This design was run with modified .lib files in place of the original ASAP7 PDK's. Gate delays, capacitances and power were changed (see the excerpt below), so these are not the results of the original ASAP7. The PDK's .lef, .gds and wire RC files are unchanged.

--- src/rtl/fnd_scan_driver.sv ---
// Four-digit multiplexed FND scan driver: frame-coherent BCD shadow, anti-ghost blanking,
// leading-zero suppression and blinking colon dot. Define FND_DIM_EN to add the i_dim input.
module fnd_scan_driver #(
  parameter int unsigned SCAN_DIV  = 100000,
  parameter int unsigned BLANK_CYC = 2000,
  parameter int unsigned BLINK_DIV = 50000000
) (
  input  logic        i_clk,
  input  logic        i_reset,
  input  logic [15:0] i_bcd,
  input  logic [3:0]  i_dp_mask,
  input  logic        i_blank_lz,
  input  logic        i_blink_dp,
`ifdef FND_DIM_EN
  input  logic        i_dim,
`endif
  output logic [7:0]  o_font,
  output logic [3:0]  o_digit,
  output logic        o_frame_done
);

  localparam int unsigned PW = (SCAN_DIV > 1) ? $clog2(SCAN_DIV) : 1;
  localparam int unsigned BW = (BLINK_DIV > 1) ? $clog2(BLINK_DIV) : 1;
`ifdef FND_DIM_EN
  localparam int unsigned DIM_END = BLANK_CYC + (SCAN_DIV - BLANK_CYC) / 4;
`endif

  typedef enum logic {S_BLANK, S_ON} state_t;

  logic [PW-1:0] presc_q, presc_d;
  logic [1:0]    idx_q, idx_d;
  state_t        state_q, state_d;
  logic [15:0]   shadow_q, shadow_d;
  logic [BW-1:0] blink_cnt_q, blink_cnt_d;
  logic          blink_q, blink_d;
  logic          pend_q, pend_d;
  logic [7:0]    font_q, font_d;
  logic [3:0]    digit_q, digit_d;
  logic          frame_q;

  logic       slot_end, frame_end, blink_wrap, lit, lz_blank, dp_on;
  logic [3:0] nib, zero;
  logic [7:0] seg;

  always_comb begin
    slot_end    = (presc_q == PW'(SCAN_DIV - 1));
    frame_end   = slot_end && (idx_q == 2'd3);
    presc_d     = slot_end ? '0 : presc_q + 1'b1;
    idx_d       = slot_end ? idx_q + 2'd1 : idx_q;
    shadow_d    = frame_end ? i_bcd : shadow_q;
    pend_d      = frame_end;
    blink_wrap  = (blink_cnt_q == BW'(BLINK_DIV - 1));
    blink_cnt_d = blink_wrap ? '0 : blink_cnt_q + 1'b1;
    blink_d     = blink_wrap ? ~blink_q : blink_q;

    lit = (presc_q >= PW'(BLANK_CYC));
`ifdef FND_DIM_EN
    if (i_dim && (presc_q >= PW'(DIM_END))) lit = 1'b0;
`endif
    state_d = lit ? S_ON : S_BLANK;

    nib  = shadow_q[{idx_q, 2'b00} +: 4];
    zero = {shadow_q[15:12] == 4'd0, shadow_q[11:8] == 4'd0,
            shadow_q[7:4] == 4'd0,   shadow_q[3:0] == 4'd0};
    // A digit is a leading zero only if every digit to its left is also zero.
    case (idx_q)
      2'd3:    lz_blank = zero[3];
      2'd2:    lz_blank = zero[3] & zero[2];
      2'd1:    lz_blank = zero[3] & zero[2] & zero[1];
      default: lz_blank = 1'b0;
    endcase
    lz_blank = lz_blank & i_blank_lz;

    case (nib)
      4'd0:    seg = 8'hC0;
      4'd1:    seg = 8'hF9;
      4'd2:    seg = 8'hA4;
      4'd3:    seg = 8'hB0;
      4'd4:    seg = 8'h99;
      4'd5:    seg = 8'h92;
      4'd6:    seg = 8'h82;
      4'd7:    seg = 8'hF8;
      4'd8:    seg = 8'h80;
      4'd9:    seg = 8'h90;
      default: seg = 8'hBF;
    endcase

    dp_on   = i_dp_mask[idx_q] && !((idx_q == 2'd2) && i_blink_dp && !blink_q) && !lz_blank;
    font_d  = lz_blank ? 8'hFF : {~dp_on, seg[6:0]};
    digit_d = ~(4'b0001 << idx_q);
    if (state_d == S_BLANK) begin
      font_d  = '1;
      digit_d = '1;
    end
  end

  always_ff @(posedge i_clk or negedge i_reset) begin
    if (!i_reset) begin
      presc_q     <= '0;
      idx_q       <= '0;
      state_q     <= S_BLANK;
      shadow_q    <= '0;
      blink_cnt_q <= '0;
      blink_q     <= 1'b1;
      pend_q      <= 1'b0;
      font_q      <= '1;
      digit_q     <= '1;
      frame_q     <= 1'b0;
    end else begin
      presc_q     <= presc_d;
      idx_q       <= idx_d;
      state_q     <= state_d;
      shadow_q    <= shadow_d;
      blink_cnt_q <= blink_cnt_d;
      blink_q     <= blink_d;
      pend_q      <= pend_d;
      font_q      <= font_d;
      digit_q     <= digit_d;
      // Delayed one extra clock so the pulse lines up with slot 0's blank on the outputs.
      frame_q     <= pend_q;
    end
  end

  assign o_font       = font_q;
  assign o_digit      = digit_q;
  assign o_frame_done = frame_q;

endmodule
--- config.mk ---
export PLATFORM = asap7
export DESIGN_NAME = fnd_scan_driver
export DESIGN_NICKNAME = d
export VERILOG_FILES = /design/src/rtl/fnd_scan_driver.sv
export SDC_FILE = /design/constraint.sdc
export NUM_CORES = 1
export LEC_CHECK = 0
export BUFFER_PORTS_ARGS = -buffer_cell BUFx2_ASAP7_75t_R
export CAP_MARGIN = 40
export CELL_PAD_IN_SITES_DETAIL_PLACEMENT = 2
export CELL_PAD_IN_SITES_GLOBAL_PLACEMENT = 2
export CORE_AREA = 1 1 13.7 13.9
export CORNER = TC
export CTS_CLUSTER_SIZE = 28
export DETAILED_ROUTE_END_ITERATION = 10
export DIE_AREA = 0 0 14.7 14.9
export GPL_ROUTABILITY_DRIVEN = 1
export HOLD_SLACK_MARGIN = 10.0
export PLACE_DENSITY = 0.83
export SETUP_SLACK_MARGIN = 10.0
export SYNTH_ARGS = -nofsm -noshare
export SYNTH_HDL_FRONTEND = slang
export SYNTH_SLANG_ARGS = --single-unit
export TC_NLDM_LIB_FILES = /design/modified/asap7sc7p5t_AO_RVT_TT_nldm_211120.lib /design/modified/asap7sc7p5t_INVBUF_RVT_TT_nldm_220122.lib /design/modified/asap7sc7p5t_OA_RVT_TT_nldm_211120.lib /design/modified/asap7sc7p5t_SIMPLE_RVT_TT_nldm_211120.lib /design/modified/asap7sc7p5t_SEQ_RVT_TT_nldm_220123.lib
--- constraint.sdc ---
# times in ps, capacitances in fF
create_clock -name i_clk -period 281 [get_ports i_clk]
set_input_delay 42.15 -clock i_clk [delete_from_list [all_inputs] [get_ports i_clk]]
set_output_delay 42.15 -clock i_clk [all_outputs]
set_load 10 [all_outputs]
--- asap7_excerpts/config.mk ---
# Some lines of asap7/config.mk
# The design's config.mk overrides what is set with ?=.
export DONT_USE_CELLS          = *x1p*_ASAP7* *xp*_ASAP7*
export DONT_USE_CELLS          += SDF* ICG*
export IO_PLACER_H             ?= M4
export IO_PLACER_V             ?= M5
export PLACE_DENSITY ?= 0.60
export MIN_ROUTING_LAYER       ?= M2
export MIN_CLK_ROUTING_LAYER   ?= M4
export MAX_ROUTING_LAYER       ?= M7
--- asap7_excerpts/tech.lef ---
# Some lines of asap7/lef/asap7_tech_1x_201209.lef
LAYER M2
  TYPE ROUTING ;
  DIRECTION HORIZONTAL ;
  WIDTH 0.018 ;
  PITCH 0.045 0.036 ;
END M2
LAYER M3
  TYPE ROUTING ;
  DIRECTION VERTICAL ;
  PITCH 0.036 ;
  WIDTH 0.018 ;
END M3
LAYER M4
  TYPE ROUTING ;
  DIRECTION HORIZONTAL ;
  PITCH 0.048 ;
  WIDTH 0.024 ;
END M4
LAYER M5
  TYPE ROUTING ;
  DIRECTION VERTICAL ;
  PITCH 0.048 ;
  WIDTH 0.024 ;
END M5
LAYER M6
  TYPE ROUTING ;
  DIRECTION HORIZONTAL ;
  PITCH 0.064 ;
  WIDTH 0.032 ;
END M6
LAYER M7
  TYPE ROUTING ;
  DIRECTION VERTICAL ;
  PITCH 0.064 ;
  WIDTH 0.032 ;
  TYPE ROUTING ;
  DIRECTION VERTICAL ;
END M7
# Some lines of asap7/lef/asap7sc7p5t_28_R_1x_220121a.lef
SITE asap7sc7p5t
  CLASS CORE ;
  SIZE 0.054 BY 0.270 ;
END asap7sc7p5t
--- asap7_excerpts/setRC.tcl ---
# Some lines of asap7/setRC.tcl
# kohm/um and fF/um, for estimates until the routed wires are extracted.
set_layer_rc -layer M2 -resistance 4.62311E-02 -capacitance 1.84542E-01
set_layer_rc -layer M3 -resistance 3.63251E-02 -capacitance 1.53955E-01
set_layer_rc -layer M4 -resistance 2.03083E-02 -capacitance 1.89434E-01
set_layer_rc -layer M5 -resistance 1.93005E-02 -capacitance 1.71593E-01
set_layer_rc -layer M6 -resistance 1.18619E-02 -capacitance 1.76146E-01
set_layer_rc -layer M7 -resistance 1.25311E-02 -capacitance 1.47030E-01
set_wire_rc -signal -resistance 3.23151E-02 -capacitance 1.73323E-01
set_wire_rc -clock -resistance 5.13971E-02 -capacitance 1.44549E-01
--- asap7_excerpts/modified/cells.lib ---
/* Modified .lib (not the original ASAP7 values) */
/* Excerpt of the modified library that the flow read. It holds, for a selection of cell families,
   the type with the most instances after synthesis of the first run. Some cells of the worst setup
   path after synthesis of the first run are included. Delay tables are given for some arcs of that
   path, cut to the rows and columns near its slews and loads. Of an arc's conditions, only those
   that set its delay on the path are kept. The other tables are samples, cut to their first index
   points. All files have the units and conditions of the first. Other cells, attributes and tables
   are omitted. */
/* /design/modified/asap7sc7p5t_AO_RVT_TT_nldm_211120.lib (modified) */
library (asap7sc7p5t_AO_RVT_TT_nldm_211120) {
  delay_model : table_lookup;
  capacitive_load_unit (1,ff);
  leakage_power_unit : "1pW";
  time_unit : "1ps";
  voltage_unit : "1V";
  nom_voltage : 0.7;
  lu_table_template (delay_template_7x7_x1) {
    variable_1 : input_net_transition;
    variable_2 : total_output_net_capacitance;
  }
  cell (AO21x1_ASAP7_75t_R) {
    area : 0.08748;
    leakage_power () {
      value : 116.48;
    }
    pin (Y) {
      direction : output;
      function : "(A1 * A2) + (B)";
      max_capacitance : 46.08;
      timing () {
        related_pin : "A1";
        timing_sense : positive_unate;
        timing_type : combinational;
        cell_rise (delay_template_7x7_x1) {
          index_1 ("5, 10");
          index_2 ("0.72, 1.44, 2.88");
          values ( \
            "19.8576, 23.7552, 30.8374", \
            "21.1771, 25.0728, 32.1485" \
          );
        }
      }
    }
    pin (A1) {
      direction : input;
      capacitance : 0.405898;
    }
    pin (A2) {
      direction : input;
      capacitance : 0.416115;
    }
    pin (B) {
      direction : input;
      capacitance : 0.416638;
    }
  }
}
/* /design/modified/asap7sc7p5t_INVBUF_RVT_TT_nldm_220122.lib (modified) */
library (asap7sc7p5t_INVBUF_RVT_TT_nldm_211120) {
  lu_table_template (delay_template_7x7_x1) {
    variable_1 : input_net_transition;
    variable_2 : total_output_net_capacitance;
  }
  cell (BUFx2_ASAP7_75t_R) {
    area : 0.0729;
    leakage_power () {
      value : 110.505;
    }
    pin (Y) {
      direction : output;
      function : "A";
      max_capacitance : 92.16;
      timing () {
        related_pin : "A";
        timing_sense : positive_unate;
        timing_type : combinational;
        cell_fall (delay_template_7x7_x1) {
          index_1 ("5, 10, 20");
          index_2 ("5.76, 11.52");
          values ( \
            "35.3503, 48.1255", \
            "37.6043, 50.3802", \
            "42.2605, 55.171" \
          );
        }
      }
    }
    pin (A) {
      direction : input;
      capacitance : 0.464823;
    }
  }
  cell (INVx1_ASAP7_75t_R) {
    area : 0.04374;
    leakage_power () {
      value : 31.2069;
    }
    pin (Y) {
      direction : output;
      function : "!A";
      max_capacitance : 46.08;
      timing () {
        related_pin : "A";
        timing_sense : negative_unate;
        timing_type : combinational;
        cell_rise (delay_template_7x7_x1) {
          index_1 ("5, 10");
          index_2 ("0.72, 1.44, 2.88");
          values ( \
            "5.18036, 7.38094, 11.6816", \
            "6.52452, 8.71193, 12.9847" \
          );
        }
      }
    }
    pin (A) {
      direction : input;
      capacitance : 0.675722;
    }
  }
}
/* /design/modified/asap7sc7p5t_OA_RVT_TT_nldm_211120.lib (modified) */
library (asap7sc7p5t_OA_RVT_TT_nldm_211120) {
  lu_table_template (delay_template_7x7_x1) {
    variable_1 : input_net_transition;
    variable_2 : total_output_net_capacitance;
  }
  cell (OA21x2_ASAP7_75t_R) {
    area : 0.10206;
    leakage_power () {
      value : 168.931;
    }
    pin (Y) {
      direction : output;
      function : "(A1 * B) + (A2 * B)";
      max_capacitance : 92.16;
      timing () {
        related_pin : "A1";
        timing_sense : positive_unate;
        timing_type : combinational;
        cell_rise (delay_template_7x7_x1) {
          index_1 ("5, 10, 20");
          index_2 ("1.44, 2.88");
          values ( \
            "19.1418, 22.4886", \
            "20.522, 23.8665", \
            "23.526, 26.8198" \
          );
        }
      }
    }
    pin (A1) {
      direction : input;
      capacitance : 0.54359;
    }
    pin (A2) {
      direction : input;
      capacitance : 0.573193;
    }
    pin (B) {
      direction : input;
      capacitance : 0.561201;
    }
  }
}
/* /design/modified/asap7sc7p5t_SIMPLE_RVT_TT_nldm_211120.lib (modified) */
library (asap7sc7p5t_SIMPLE_RVT_TT_nldm_211120) {
  lu_table_template (delay_template_7x7_x1) {
    variable_1 : input_net_transition;
    variable_2 : total_output_net_capacitance;
  }
  power_lut_template (power_template_7x7_x1) {
    variable_1 : input_transition_time;
    variable_2 : total_output_net_capacitance;
  }
  cell (AND2x2_ASAP7_75t_R) {
    area : 0.08748;
    leakage_power () {
      value : 145.292;
    }
    pin (Y) {
      direction : output;
      function : "(A * B)";
      max_capacitance : 92.16;
      timing () {
        related_pin : "B";
        timing_sense : positive_unate;
        timing_type : combinational;
        cell_rise (delay_template_7x7_x1) {
          index_1 ("5, 10");
          index_2 ("1.44, 2.88");
          values ( \
            "19.7751, 23.4597", \
            "21.4628, 25.1403" \
          );
        }
      }
    }
    pin (A) {
      direction : input;
      capacitance : 0.367328;
    }
    pin (B) {
      direction : input;
      capacitance : 0.400005;
    }
  }
  cell (NAND2x1_ASAP7_75t_R) {
    area : 0.08748;
    leakage_power () {
      value : 48.3548;
    }
    pin (Y) {
      direction : output;
      function : "(!A) + (!B)";
      max_capacitance : 46.08;
      timing () {
        related_pin : "A";
        timing_sense : negative_unate;
        timing_type : combinational;
        cell_rise (delay_template_7x7_x1) {
          index_1 ("5, 10");
          index_2 ("0.72, 1.44");
          values ( \
            "10.9997, 14.1418", \
            "12.818, 16.0632" \
          );
        }
      }
      internal_power () {
        related_pin : "B";
        rise_power (power_template_7x7_x1) {
          index_1 ("5, 10");
          index_2 ("0.72, 1.44");
          values ( \
            "0.349011, 0.362894", \
            "0.335281, 0.346158" \
          );
        }
      }
    }
    pin (A) {
      direction : input;
      capacitance : 0.910968;
    }
    pin (B) {
      direction : input;
      capacitance : 0.911105;
    }
  }
  cell (NOR2x1_ASAP7_75t_R) {
    area : 0.08748;
    leakage_power () {
      value : 71.3946;
    }
    pin (Y) {
      direction : output;
      function : "(!A * !B)";
      max_capacitance : 46.08;
      timing () {
        related_pin : "A";
        timing_sense : negative_unate;
        timing_type : combinational;
        cell_rise (delay_template_7x7_x1) {
          index_1 ("5, 10");
          index_2 ("0.72, 1.44");
          values ( \
            "13.1995, 17.1897", \
            "15.338, 19.3596" \
          );
        }
      }
    }
    pin (A) {
      direction : input;
      capacitance : 0.791074;
    }
    pin (B) {
      direction : input;
      capacitance : 0.803572;
    }
  }
  cell (OR3x1_ASAP7_75t_R) {
    area : 0.08748;
    leakage_power () {
      value : 66.187;
    }
    pin (Y) {
      direction : output;
      function : "(A) + (B) + (C)";
      max_capacitance : 46.08;
    }
    pin (A) {
      direction : input;
      capacitance : 0.627;
    }
    pin (B) {
      direction : input;
      capacitance : 0.586246;
    }
    pin (C) {
      direction : input;
      capacitance : 0.586549;
    }
  }
  cell (OR5x1_ASAP7_75t_R) {
    area : 0.11664;
    pin (Y) {
      direction : output;
      function : "(A) + (B) + (C) + (D) + (E)";
      max_capacitance : 46.08;
      timing () {
        related_pin : "E";
        timing_sense : positive_unate;
        timing_type : combinational;
        cell_fall (delay_template_7x7_x1) {
          index_1 ("20, 40, 80");
          index_2 ("0.72, 1.44, 2.88, 5.76, 11.52");
          values ( \
            "43.5733, 47.6468, 54.1987, 64.8721, 83.3503", \
            "46.4809, 50.5667, 57.1093, 67.7813, 86.2524", \
            "50.8433, 55.0048, 61.6388, 72.409, 90.9558" \
          );
        }
      }
    }
    pin (A) {
      direction : input;
      capacitance : 0.547661;
    }
    pin (B) {
      direction : input;
      capacitance : 0.497847;
    }
    pin (C) {
      direction : input;
      capacitance : 0.496086;
    }
    pin (D) {
      direction : input;
      capacitance : 0.496754;
    }
    pin (E) {
      direction : input;
      capacitance : 0.536301;
    }
  }
  cell (TIEHIx1_ASAP7_75t_R) {
    area : 0.04374;
    leakage_power () {
      value : 0.447185;
    }
    pin (H) {
      direction : output;
      function : "1";
    }
  }
  cell (XOR2x2_ASAP7_75t_R) {
    area : 0.16038;
    leakage_power () {
      value : 131.612;
    }
    pin (Y) {
      direction : output;
      function : "(A * !B) + (!A * B)";
      max_capacitance : 92.16;
      timing () {
        related_pin : "B";
        timing_sense : negative_unate;
        timing_type : combinational;
        when : "A";
        cell_rise (delay_template_7x7_x1) {
          index_1 ("10, 20");
          index_2 ("1.44, 2.88, 5.76");
          values ( \
            "34.9604, 38.8268, 45.4465", \
            "38.4942, 42.3601, 48.9995" \
          );
        }
      }
      internal_power () {
        related_pin : "B";
        when : "!A";
        rise_power (power_template_7x7_x1) {
          index_1 ("5, 10, 20");
          index_2 ("1.44, 2.88, 5.76");
          values ( \
            "0.219845, 0.226721, 0.23551", \
            "0.216734, 0.223989, 0.2329", \
            "0.213639, 0.2201, 0.225275" \
          );
        }
      }
    }
    pin (A) {
      direction : input;
      capacitance : 0.837962;
    }
    pin (B) {
      direction : input;
      capacitance : 0.884548;
    }
  }
}
/* /design/modified/asap7sc7p5t_SEQ_RVT_TT_nldm_220123.lib (modified) */
library (asap7sc7p5t_SEQ_RVT_TT_nldm_220123) {
  lu_table_template (delay_template_7x7) {
    variable_1 : input_net_transition;
    variable_2 : total_output_net_capacitance;
  }
  power_lut_template (passive_power_template_7x1) {
    variable_1 : input_transition_time;
  }
  cell (DFFASRHQNx1_ASAP7_75t_R) {
    area : 0.37908;
    leakage_power () {
      value : 138.506;
    }
    pin (QN) {
      direction : output;
      function : "IQN";
      max_capacitance : 46.08;
      timing () {
        related_pin : "CLK";
        timing_sense : non_unate;
        timing_type : rising_edge;
        cell_fall (delay_template_7x7) {
          index_1 ("5, 10");
          index_2 ("2.88, 5.76");
          values ( \
            "65.8718, 79.0324", \
            "67.5665, 80.727" \
          );
        }
      }
    }
    pin (CLK) {
      direction : input;
      capacitance : 0.481415;
      internal_power () {
        when : "(!D * !RESETN * !SETN * !QN)";
        rise_power (passive_power_template_7x1) {
          index_1 ("5, 10, 20");
          values ( \
            "0.421882, 0.417291, 0.40958" \
          );
        }
      }
    }
    pin (D) {
      direction : input;
      capacitance : 0.584146;
    }
    pin (RESETN) {
      direction : input;
      capacitance : 0.769382;
    }
    pin (SETN) {
      direction : input;
      capacitance : 1.12263;
    }
    ff (IQN,IQNN) {
      clear : "!SETN";
      clocked_on : "CLK";
      next_state : "!D";
      preset : "!RESETN";
    }
  }
}
# results with the modified .lib
### The excerpt's cells in the synthesized netlist of the first run

Cells by type:

| library cell | number | total area (µm²) |
|---|---|---|
| DFFASRHQNx1 | 76 | 28.810 |
| INVx1 | 28 | 1.225 |
| NAND2x1 | 26 | 2.274 |
| XOR2x2 | 22 | 3.528 |
| AND2x2 | 22 | 1.925 |
| OA21x2 | 19 | 1.939 |
| OR3x1 | 16 | 1.400 |
| BUFx2 | 15 | 1.094 |
| AO21x1 | 10 | 0.875 |
| OR5x1 | 9 | 1.050 |
| NOR2x1 | 6 | 0.525 |
| TIEHIx1 | 1 | 0.044 |
| other types (18) | 88 | 10.775 |
| total | 338 | 55.462 |

### Worst setup path after synthesis of the first run, arc by arc

OpenSTA, ideal clock, no wires.

| start of the path | value |
|---|---|
| path type | register to register |
| clock arrival at the launching flip-flop | 0.0 ps |

Arcs:

| library cell | arc | edge in and out | slew at the input (ps) | fanout | load (fF) | arc delay (ps) | output arrival (ps) |
|---|---|---|---|---|---|---|---|
| DFFASRHQNx1 | CLK -> QN | rise -> fall | 0.0 | 5 | 3.51 | 67.1 | 67.1 |
| OR5x1 | E -> Y | fall -> fall | 41.4 | 4 | 2.98 | 57.6 | 124.7 |
| OR4x1 | C -> Y | fall -> fall | 29.0 | 1 | 0.46 | 35.4 | 160.1 |
| BUFx2 | A -> Y | fall -> fall | 11.3 | 9 | 5.77 | 38.2 | 198.3 |
| OR5x1 | E -> Y | fall -> fall | 31.2 | 2 | 1.33 | 48.6 | 247.0 |
| XOR2x2 | B -> Y | fall -> rise | 18.8 | 1 | 0.40 | 35.3 | 282.2 |
| AND2x2 | B -> Y | rise -> rise | 8.5 | 1 | 0.58 | 18.8 | 301.0 |

| at the end point | value |
|---|---|
| arrival time | 301.0 ps |
| data required time | 262.6 ps |
| setup slack | -38.5 ps |

# results with the modified .lib
==> impl_metrics.json, run 1 <==
{
  "arrival_ps": 359,
  "portBuffers": 36,
  "first_pass_iters": 3,
  "die_height_um": 14.90,
  "cts_buffers": 9,
  "ir_drop_mv": 2.057,
  "yosysTopAreaCellShare_pct": 51.95,
  "wl_m4_um": 61,
  "worstPathRequired_ps": 350,
  "setup_viol": 22,
  "cts.sinks": 76,
  "worst_pin_slew_ps": 94.64,
  "clockRootBuffer": "BUFx4",
  "grt_max_degree": 33,
  "fmax_mhz": 3441,
  "final_cell_mix": "DFFASRHQNx1, TIEHIx1, BUFx2, BUFx3, INVx1",
  "synth_area_per_cell_um2": 0.1641,
  "gp_congestion": 0.5387,
  "dpl_cell_area_um2": 67.52,
  "finalPower_mw": 0.5670,
  "synth_ff_type": "DFFASRHQNx1",
  "htreeDepth": 3,
  "synth_top_area_cell": "DFFASRHQNx1",
  "wl_m3_um": 747,
  "routedWlPerCell_um": 2.054,
  "worstHoldPathType": "in -> reg",
  "synthCells": 338,
  "path_max_fanout": 13,
  "synth-seq-area-share_pct": 51.95,
  "power.leakage_nw": 50.19,
  "rsz0062_at_grt": "true",
  "grt_pass1_wl_mm": 2.120,
  "timing.final.crit_share_pct": 103.4,
  "vias": 3962,
  "violations": "setup timing",
  "max_slew_margin_pct": 70.43,
  "clock_skew_ps": 5.560,
  "initialDrtViolationCount": 127,
  "status": "finished, violations left",
  "drc_errors": 0,
  "wl_mm": 1.329,
  "synth.area.top_cells": "DFFASRHQNx1, XOR2x2, NAND2x1",
  "r2r_slack_ps": -10,
  "gr-total-overflow": 0,
  "grt_pass1_vias": 4081,
  "ios": 37,
  "cts_tree": "done",
  "finalHoldViolations": 0,
  "start_util_pct": 34.59,
  "drtAntennaViolNets": 0,
  "crit_start": "idx_q[0]$_DFFE_PN0P_",
  "dieWidth_um": 14.70,
  "path_clk_slew_ps": 32,
  "endpoint": "o_font[0]$_DFF_PN1_",
  "drv_cap": 0,
  "yosysUniqueCellTypes": 30,
  "grtUsageTotal_pct": 7.645,
  "core-area_um2": 160.4,
  "clockBufferDepth": 2,
  "yosysWarnings": 1,
  "reg2reg_depth": 6,
  "final_max_slew_viol_count": 0,
  "r2r_start": "idx_q[0]$_DFFE_PN0P_",
  "crit_path_end_kind": "flop",
  "clock_latency_ps": 87,
  "drive_above_1_share_pct": 48.28,
  "fin_area_um2": 74.68,
  "synth_area_um2": 55.46,
  "cp-start-kind": "flop",
  "hold_ws_ps": 21.48,
  "diodes": 0,
  "die_area_um2": 219.0,
  "dpl.hpwl_um": 846.6,
  "nNetsFinal": 572,
  "viasPerCell": 6.124,
  "path_class": "reg -> reg",
  "power.density_nw_per_um2": 7592,
  "row_count": 47,
  "worstReg2RegEnd": "o_font[0]$_DFF_PN1_",
  "setup_slack_ps": -9.594,
  "synthArstFlopShare_pct": 100.0,
  "m2_length_um": 481,
  "area_growth_pct": 34.65,
  "synth_seq_cells": 76,
  "fin_crit_ps": 290.6
}
-- area by class of cell --
cell class / count / area (µm²)
inverters: 28 / 1.225
flip-flops and latches: 76 / 28.81
clock inverters: 4 / 0.2770
clock buffers: 12 / 1.312
tie cells: 76 / 3.324
repair buffers: 138 / 11.47
well taps: 94 / 2.741
fillers: 984 / 85.67
multi-input cells: 219 / 25.52
-- registers in the layout, indices dropped and copies added (netlist names), 2 cells and up --
register and count:
blink_cnt_q 26, presc_q 17, o_digit 4, o_font 8, shadow_q 16, idx_q 2
-- worst max-delay path, stage by stage (launching register included) --
cell and delay [ps]:
DFFASRHQNx1 76, BUFx6f 42, AND2x4 25, AO211x2 33
NAND2x1 29, AO211x2 39, AO21x1 24
-- worst min path at each step --
stage | start | to | cells after the start | slack, ps
floorplan | i_reset | blink_q$_DFFE_PN1P_ | 0 | 16
global placement | i_reset | o_font[5]$_DFF_PN1_ | 1 | 48
detailed placement | i_reset | o_font[5]$_DFF_PN1_ | 1 | 48
CTS | i_dp_mask[3] | o_font[7]$_DFF_PN1_ | 4 | 18
global route | i_bcd[0] | shadow_q[0]$_DFFE_PN0P_ | 4 | 15
finish | i_dp_mask[3] | o_font[7]$_DFF_PN1_ | 4 | 21
-- where the power goes --
group | total (mW) | leakage [nW] | switching (mW) | internal (mW)
combinational | 0.0346 | 43.0 | 0.0188 | 0.0158
sequential | 0.308 | 5.71 | 0 | 0.308
clock | 0.225 | 1.47 | 0.116 | 0.109
total | 0.567 | 50.2 | 0.134 | 0.433
-- cells by family (layout without fill, tap and decap cells) --
kind of cell           count (synthesis)  in the layout  share of synthesized area, %
AND/OR/NAND/NOR                      123            125                         20.72
flip-flops                            76             76                         51.95
AO/OA/AOI/OAI                         66             66                         14.83
buffers and inverters                 44            182                         4.338
XOR/XNOR                              28             28                         8.097
other                                  1             76                       0.07886
-- per-layer routing --
| layer | GRT usage [%] | share of wire [%] | vias up |
|---|---|---|---|
| M3 | 16.71 | 56 | 144 |
| M5 | 2.883 | 2.9 | 0 |
| M1 | - | - | 1503 |
| M6 | 0 | 0 | 0 |
| M4 | 1.672 | 4.6 | 37 |
| M7 | 0 | 0 | - |
| M2 | 15.75 | 36 | 2278 |
-- synth_stat cells, drive strengths merged, types with 7 or more instances --
library cell  instances
NAND2                26
OR3                  17
BUF                  16
AO211                 7
OR5                   9
OAI21                14
AO21                 10
DFFASRHQN            76
INV                  28
OR4                  12
AND2                 22
OA211                 7
AND4                  7
OA21                 19
OR2                  12
AND3                  9
XOR2                 22
-- timing repair --
action	4_1_cts	5_1_grt
hold buffers	36	0
gates resized for setup	12	10
pin swaps	18	20
endpoints found under the hold margin	90	0
cloned	2	2
setup endpoints to repair	37	37
setup buffers	11	6
-- metrics by stage --
step / TNS (ps) / worst slack (ps) / utilization (%) / std cells
CTS: -17.20 / -3.264 / 45.79 / 639
global route: -268.3 / -17.07 / 46.57 / 647
global placement: -12.09 / -4.673 / 42.11 / 574
detailed placement: -54.80 / -11.12 / 42.11 / 574
finish: -85.96 / -9.594 / 46.57 / 647
floorplan: -139.3 / -24.35 / - / 413
No activity file was read; power rests on OpenSTA's default activity.
==> run 2: changes to the inputs <==
--- a/config.mk
+++ b/config.mk
@@ -9,14 +9,14 @@
 export CAP_MARGIN = 40
 export CELL_PAD_IN_SITES_DETAIL_PLACEMENT = 2
 export CELL_PAD_IN_SITES_GLOBAL_PLACEMENT = 2
-export CORE_AREA = 1 1 13.7 13.9
+export CORE_AREA = 1 1 13.2 13.4
 export CORNER = TC
 export CTS_CLUSTER_SIZE = 28
 export DETAILED_ROUTE_END_ITERATION = 10
-export DIE_AREA = 0 0 14.7 14.9
+export DIE_AREA = 0 0 14.2 14.4
 export GPL_ROUTABILITY_DRIVEN = 1
 export HOLD_SLACK_MARGIN = 10.0
-export PLACE_DENSITY = 0.83
+export PLACE_DENSITY = 0.88
 export SETUP_SLACK_MARGIN = 10.0
 export SYNTH_ARGS = -nofsm -noshare
 export SYNTH_HDL_FRONTEND = slang
# results with the modified .lib
==> run 2 against run 1 <==
  * The flow still finishes with violations (setup timing)
  * Flip-flop and latch count is the same
  * Die area fell by 6.6%
  * Clock-buffer cell count is 2 lower
  * Routed wire length increased by 10%
  * Register-to-register slack lost 4 ps
  * First-iteration DRC count is 49% lower
  * Sequential power barely moved
  * Setup slack lost 3.7 ps
  * Utilization increased by 4.3 points
  * Maximum frequency decreased by 1.2%
==> impl_metrics.json, run 2 (synthesis results as in run 1) <==
{
  "grt_max_degree": 23,
  "instances_no_fill": 645,
  "power.density_nw_per_um2": 7543,
  "fillCellCount": 911,
  "grt_pass1_vias": 4148,
  "status": "finished, violations left",
  "timing.final.crit_share_pct": 104.7,
  "cts_tree": "done",
  "reg.largest.list": "blink_cnt_q (26), presc_q (17), shadow_q (16)",
  "row_count": 45,
  "die_area_um2": 204.5,
  "dieWidth_um": 14.20,
  "crit_path_top_delay_cell": "DFFASRHQNx1",
  "ir_drop_mv": 2.658,
  "worst_pin_slew_ps": 87.61,
  "die_height_um": 14.40,
  "crit_chain": "OR5x2 -> OR5x1 -> BUFx6f -> NAND2x1 -> OA21x2",
  "multi_input_area_um2": 25.56,
  "dpl.hpwl_um": 858.1,
  "gr-total-overflow": 0,
  "setup_viol": 23,
  "grt_pass1_wl_mm": 2.276,
  "clock_latency_ps": 90,
  "dpl_cell_area_um2": 67.67,
  "arrival_ps": 367,
  "path_delay_family": "simple AND/OR/NAND/NOR gates",
  "wl_m4_um": 79,
  "dp_worst_setup_slack_ps": -10.59,
  "htreeDepth": 3,
  "portBuffers": 36,
  "clockBufferDepth": 2,
  "wl_m3_um": 844,
  "start_util_pct": 37.57,
  "setup_slack_ps": -13.26,
  "finalHoldViolations": 0,
  "power.leakage_nw": 51.26,
  "p_switching_mw": 0.1461,
  "fin_util_pct": 50.85,
  "viasPerCell": 6.310,
  "gp_congestion": 0.5434,
  "vias": 4070,
  "max_slew_margin_pct": 72.62,
  "cts_buffers": 9,
  "top_register": "blink_cnt_q",
  "grtUsageTotal_pct": 9.088,
  "dp.cells": 571,
  "worstHoldPathType": "in -> reg",
  "fmax_mhz": 3398,
  "seqPwrFrac_pct": 54.3,
  "m2_length_um": 502,
  "hold_ws_ps": 17.60,
  "worstPathRequired_ps": 354,
  "path_class": "reg -> reg",
  "final_max_slew_viol_count": 0,
  "p_int_mw": 0.4201,
  "core-area_um2": 147.6,
  "nNetsFinal": 574,
  "clock_skew_ps": 8.236,
  "ios": 37,
  "crit_path_end_kind": "flop",
  "regArea_um2": 28.81,
  "diodes": 0,
  "area_growth_pct": 35.36,
  "rsz0062_at_grt": "true",
  "clockRootBuffer": "BUFx4",
  "fin_area_um2": 75.07,
  "cp-start-kind": "flop",
  "p_clk_share_pct": 39.3,
  "drtAntennaViolNets": 0,
  "cts.sinks": 76,
  "violations": "setup timing",
  "critical_path.max_stage_delay_ps": 67,
  "path_max_fanout": 8,
  "worst-path-buf-inv": 1,
  "fin_crit_ps": 294.3,
  "pwr-share-comb_pct": 6.4,
  "final_cell_mix": "DFFASRHQNx1, TIEHIx1, BUFx2, BUFx3, INVx1",
  "path_clk_slew_ps": 39,
  "finalPower_mw": 0.5662,
  "drc_errors": 0,
  "finalSetupTns_ps": -151.6,
  "first_pass_iters": 4,
  "drive_above_1_share_pct": 49.19,
  "largest_reg_flops": 26,
  "drv_cap": 0,
  "wl_mm": 1.466,
  "routedWlPerCell_um": 2.273,
  "switching_share_pct": 25.80,
  "initialDrtViolationCount": 65
}
run 2: worst min-delay path, stage by stage:
cell,delay [ps]
BUFx2,19
BUFx2,23
BUFx2,23
OA21x2,21
run 2: worst paths after layout:
check / end / slack [ps] / cells after the start / start
hold reg to reg: o_frame_done$_DFF_PN0_ / 44 / 1 / pend_q$_DFF_PN0_
max in group asynchronous: o_font[2]$_DFF_PN1_ / 178 / 4 / i_reset
setup reg to reg: shadow_q[14]$_DFFE_PN0P_ / -13 / 5 / presc_q[0]$_DFF_PN0_
min in group asynchronous: blink_cnt_q[20]$_DFF_PN0_ / 27 / 4 / i_reset
setup / recovery: shadow_q[14]$_DFFE_PN0P_ / -13 / 5 / presc_q[0]$_DFF_PN0_
hold / removal: shadow_q[1]$_DFFE_PN0P_ / 18 / 4 / i_bcd[1]
run 2: what timing repair did:
action / in CTS / in global routing
setup endpoints to repair: 39 / 46
setup buffers: 13 / 4
resized for setup: 16 / 13
cloned: 5 / 0
pin swaps: 15 / 18
hold buffers: 36 / 0
endpoints found under the hold margin: 34 / 0
run 2: metal layers:
layer,share of wire [%],vias up,global-route usage [%]
M4,5.4,32,2.355
M5,2.7,0,2.623
M3,58,181,20.67
M1,-,1504,-
M7,0,-,0
M6,0,0,0
M2,34,2353,18.19
run 2: layout make-up:
type / count / share of cell area (%)
well taps: 90 / 3.496
repair buffers: 141 / 15.98
clock buffers: 10 / 1.418
inverters: 28 / 1.631
multi-input cells: 218 / 34.05
tie cells: 76 / 4.428
clock inverters: 6 / 0.6215
flip-flops and latches: 76 / 38.38
run 2: power by group through the flow:
stage / clock network, mW / registers [mW] / logic [mW]
floorplan: 0 / 0.319 / 0.00853
global placement: 0 / 0.319 / 0.0247
detailed placement: 0 / 0.319 / 0.0250
CTS: 0.221 / 0.307 / 0.0346
global route: 0.237 / 0.307 / 0.0385
finish: 0.222 / 0.307 / 0.0365
==> run 3: changes to the inputs <==
--- a/config.mk
+++ b/config.mk
@@ -9,15 +9,15 @@
 export CAP_MARGIN = 40
 export CELL_PAD_IN_SITES_DETAIL_PLACEMENT = 2
 export CELL_PAD_IN_SITES_GLOBAL_PLACEMENT = 2
-export CORE_AREA = 1 1 13.2 13.4
+export CORE_AREA = 1.2 1.2 13.4 13.6
 export CORNER = TC
 export CTS_CLUSTER_SIZE = 28
 export DETAILED_ROUTE_END_ITERATION = 10
-export DIE_AREA = 0 0 14.2 14.4
+export DIE_AREA = 0 0 14.6 14.8
 export GPL_ROUTABILITY_DRIVEN = 1
 export HOLD_SLACK_MARGIN = 10.0
 export PLACE_DENSITY = 0.88
-export SETUP_SLACK_MARGIN = 10.0
+export REMOVE_ABC_BUFFERS = 1
 export SYNTH_ARGS = -nofsm -noshare
 export SYNTH_HDL_FRONTEND = slang
 export SYNTH_SLANG_ARGS = --single-unit
# results with the modified .lib
==> run 3 against run 2 <==
  * The run still ends with setup timing unresolved
  * Clock power grew 8%
  * Die area grew 5.7%
  * Critical path depth grew 1
  * First-iteration DRC count is 38% higher
  * Critical path type unchanged
  * Largest power group unchanged
  * Highest routed layer unchanged
==> impl_metrics.json, run 3 (synthesis results as in run 1) <==
{
  "final_max_slew_viol_count": 0,
  "htreeDepth": 3,
  "worstPathRequired_ps": 351,
  "crit_path_end_kind": "flop",
  "diodes": 0,
  "ir_drop_mv": 2.308,
  "vias": 4004,
  "finalSetupTns_ps": -109.0,
  "rsz0062_at_grt": "true",
  "violations": "setup timing",
  "portBuffers": 36,
  "initialDrtViolationCount": 90,
  "grt_max_degree": 33,
  "drv_cap": 0,
  "timing.final.crit_share_pct": 104.4,
  "crit_start": "idx_q[0]$_DFFE_PN0P_",
  "worstHoldPathType": "in -> reg",
  "routedWlPerCell_um": 2.226,
  "cp-start-kind": "flop",
  "worst_pin_slew_ps": 136.2,
  "die_height_um": 14.80,
  "grtUsageTotal_pct": 7.992,
  "row_count": 45,
  "max_slew_margin_pct": 57.44,
  "clock_skew_ps": 5.288,
  "cts.sinks": 76,
  "finalHoldViolations": 0,
  "endpoint": "o_font[3]$_DFF_PN1_",
  "setup_slack_ps": -12.31,
  "clock_latency_ps": 86,
  "dpl.hpwl_um": 891.8,
  "dieWidth_um": 14.60,
  "viasPerCell": 6.286,
  "reg2reg_depth": 6,
  "cts_tree": "done",
  "arrival_ps": 363,
  "nNetsFinal": 566,
  "path_clk_slew_ps": 33,
  "fin_crit_ps": 293.3,
  "first_pass_iters": 2,
  "m2_length_um": 486,
  "fmax_mhz": 3409,
  "cts_buffers": 9,
  "ios": 37,
  "dpl_cell_area_um2": 67.35,
  "drive_above_1_share_pct": 46.44,
  "gp_congestion": 0.5458,
  "core-area_um2": 147.6,
  "top_register": "blink_cnt_q",
  "drc_errors": 0,
  "reg.largest.list": "blink_cnt_q (26), presc_q (17), shadow_q (16)",
  "area_growth_pct": 32.41,
  "worstReg2RegEnd": "o_font[3]$_DFF_PN1_",
  "wl_mm": 1.418,
  "path_class": "reg -> reg",
  "fin_util_pct": 49.75,
  "wl_m4_um": 64,
  "r2r_slack_ps": -12,
  "path_max_fanout": 12,
  "grt_pass1_wl_mm": 2.135,
  "fin_area_um2": 73.44,
  "power.density_nw_per_um2": 7936,
  "setup_viol": 24,
  "start_util_pct": 37.57,
  "status": "finished, violations left",
  "gr-total-overflow": 0,
  "r2r_start": "idx_q[0]$_DFFE_PN0P_",
  "fillCellCount": 915,
  "clockRootBuffer": "BUFx4",
  "clockBufferDepth": 2,
  "die_area_um2": 216.1,
  "power.leakage_nw": 48.84,
  "wl_m3_um": 834,
  "drtAntennaViolNets": 0,
  "grt_pass1_vias": 4074,
  "largest_reg_flops": 26,
  "final_cell_mix": "DFFASRHQNx1, TIEHIx1, BUFx2, BUFx3, INVx1"
}
-- run 3: changes by cell type in the layout (fill, tap and decap cells not counted), sizes merged --
cell / change
INV: -3
OR4: -1
BUF: -4
-- run 3: stage by stage --
step | setup slack [ps] | hold WS, ps | instances | power, mW
finish | -12.31 | 20.59 | 637 | 0.5828
global route | -15.72 | 16.02 | 637 | 0.5944
CTS | -8.048 | 17.51 | 630 | 0.5801
detailed placement | -12.34 | 44.89 | 572 | 0.3431
global placement | -6.099 | 44.14 | 572 | 0.3427
floorplan | -50.37 | 16.02 | 397 | 0.3276
-- run 3: layout make-up --
cell class | instances | area, µm² | area share (%)
flip-flops and latches | 76 | 28.81 | 39.23
multi-input cells | 217 | 24.51 | 33.37
repair buffers | 134 | 11.23 | 15.29
tie cells | 76 | 3.324 | 4.527
well taps | 90 | 2.624 | 3.574
clock buffers | 13 | 1.502 | 2.045
inverters | 28 | 1.225 | 1.668
clock inverters | 3 | 0.2187 | 0.2978
-- run 3: worst min-delay path by stage --
stage,from,endpoint,slack [ps],cells past startpoint
6_report,i_dp_mask[3],o_font[7]$_DFF_PN1_,21,4
5_1_grt,i_dp_mask[3],o_font[7]$_DFF_PN1_,16,4
4_1_cts,i_dp_mask[1],o_font[7]$_DFF_PN1_,18,4
3_5_place_dp,pend_q$_DFF_PN0_,o_frame_done$_DFF_PN0_,45,1
3_3_place_gp,pend_q$_DFF_PN0_,o_frame_done$_DFF_PN0_,44,1
2_1_floorplan,i_reset,blink_q$_DFFE_PN1P_,16,0
-- run 3: layer usage --
layer | part of all wire (%) | GRT usage, % | vias to the layer above
M1 | - | - | 1485
M2 | 34 | 14.96 | 2335
M5 | 2.3 | 2.471 | 0
M7 | 0 | 0 | -
M3 | 59 | 19.21 | 155
M4 | 4.5 | 1.691 | 29
M6 | 0 | 0 | 0
-- run 3: worst max-delay path: stages, from the launching register on --
cell and delay, ps:
DFFASRHQNx1 76, BUFx6f 42, AND2x2 27, AO211x2 33, NAND2x1 30, XNOR2x2 35, AO211x2 31
-- run 3: what timing repair did --
action,4_1_cts,5_1_grt
hold endpoints to repair,36,0
setup buffers,6,6
gates cloned,0,1
hold buffers,36,0
pin swaps,12,6
resized for setup,7,7
endpoints found under the setup margin,31,32
-- run 3: report_power, final --
group	total [mW]	switching (mW)	internal, mW
Sequential	0.308	0	0.308
Combinational	0.0350	0.0192	0.0158
Clock	0.240	0.117	0.123
Total	0.583	0.136	0.446
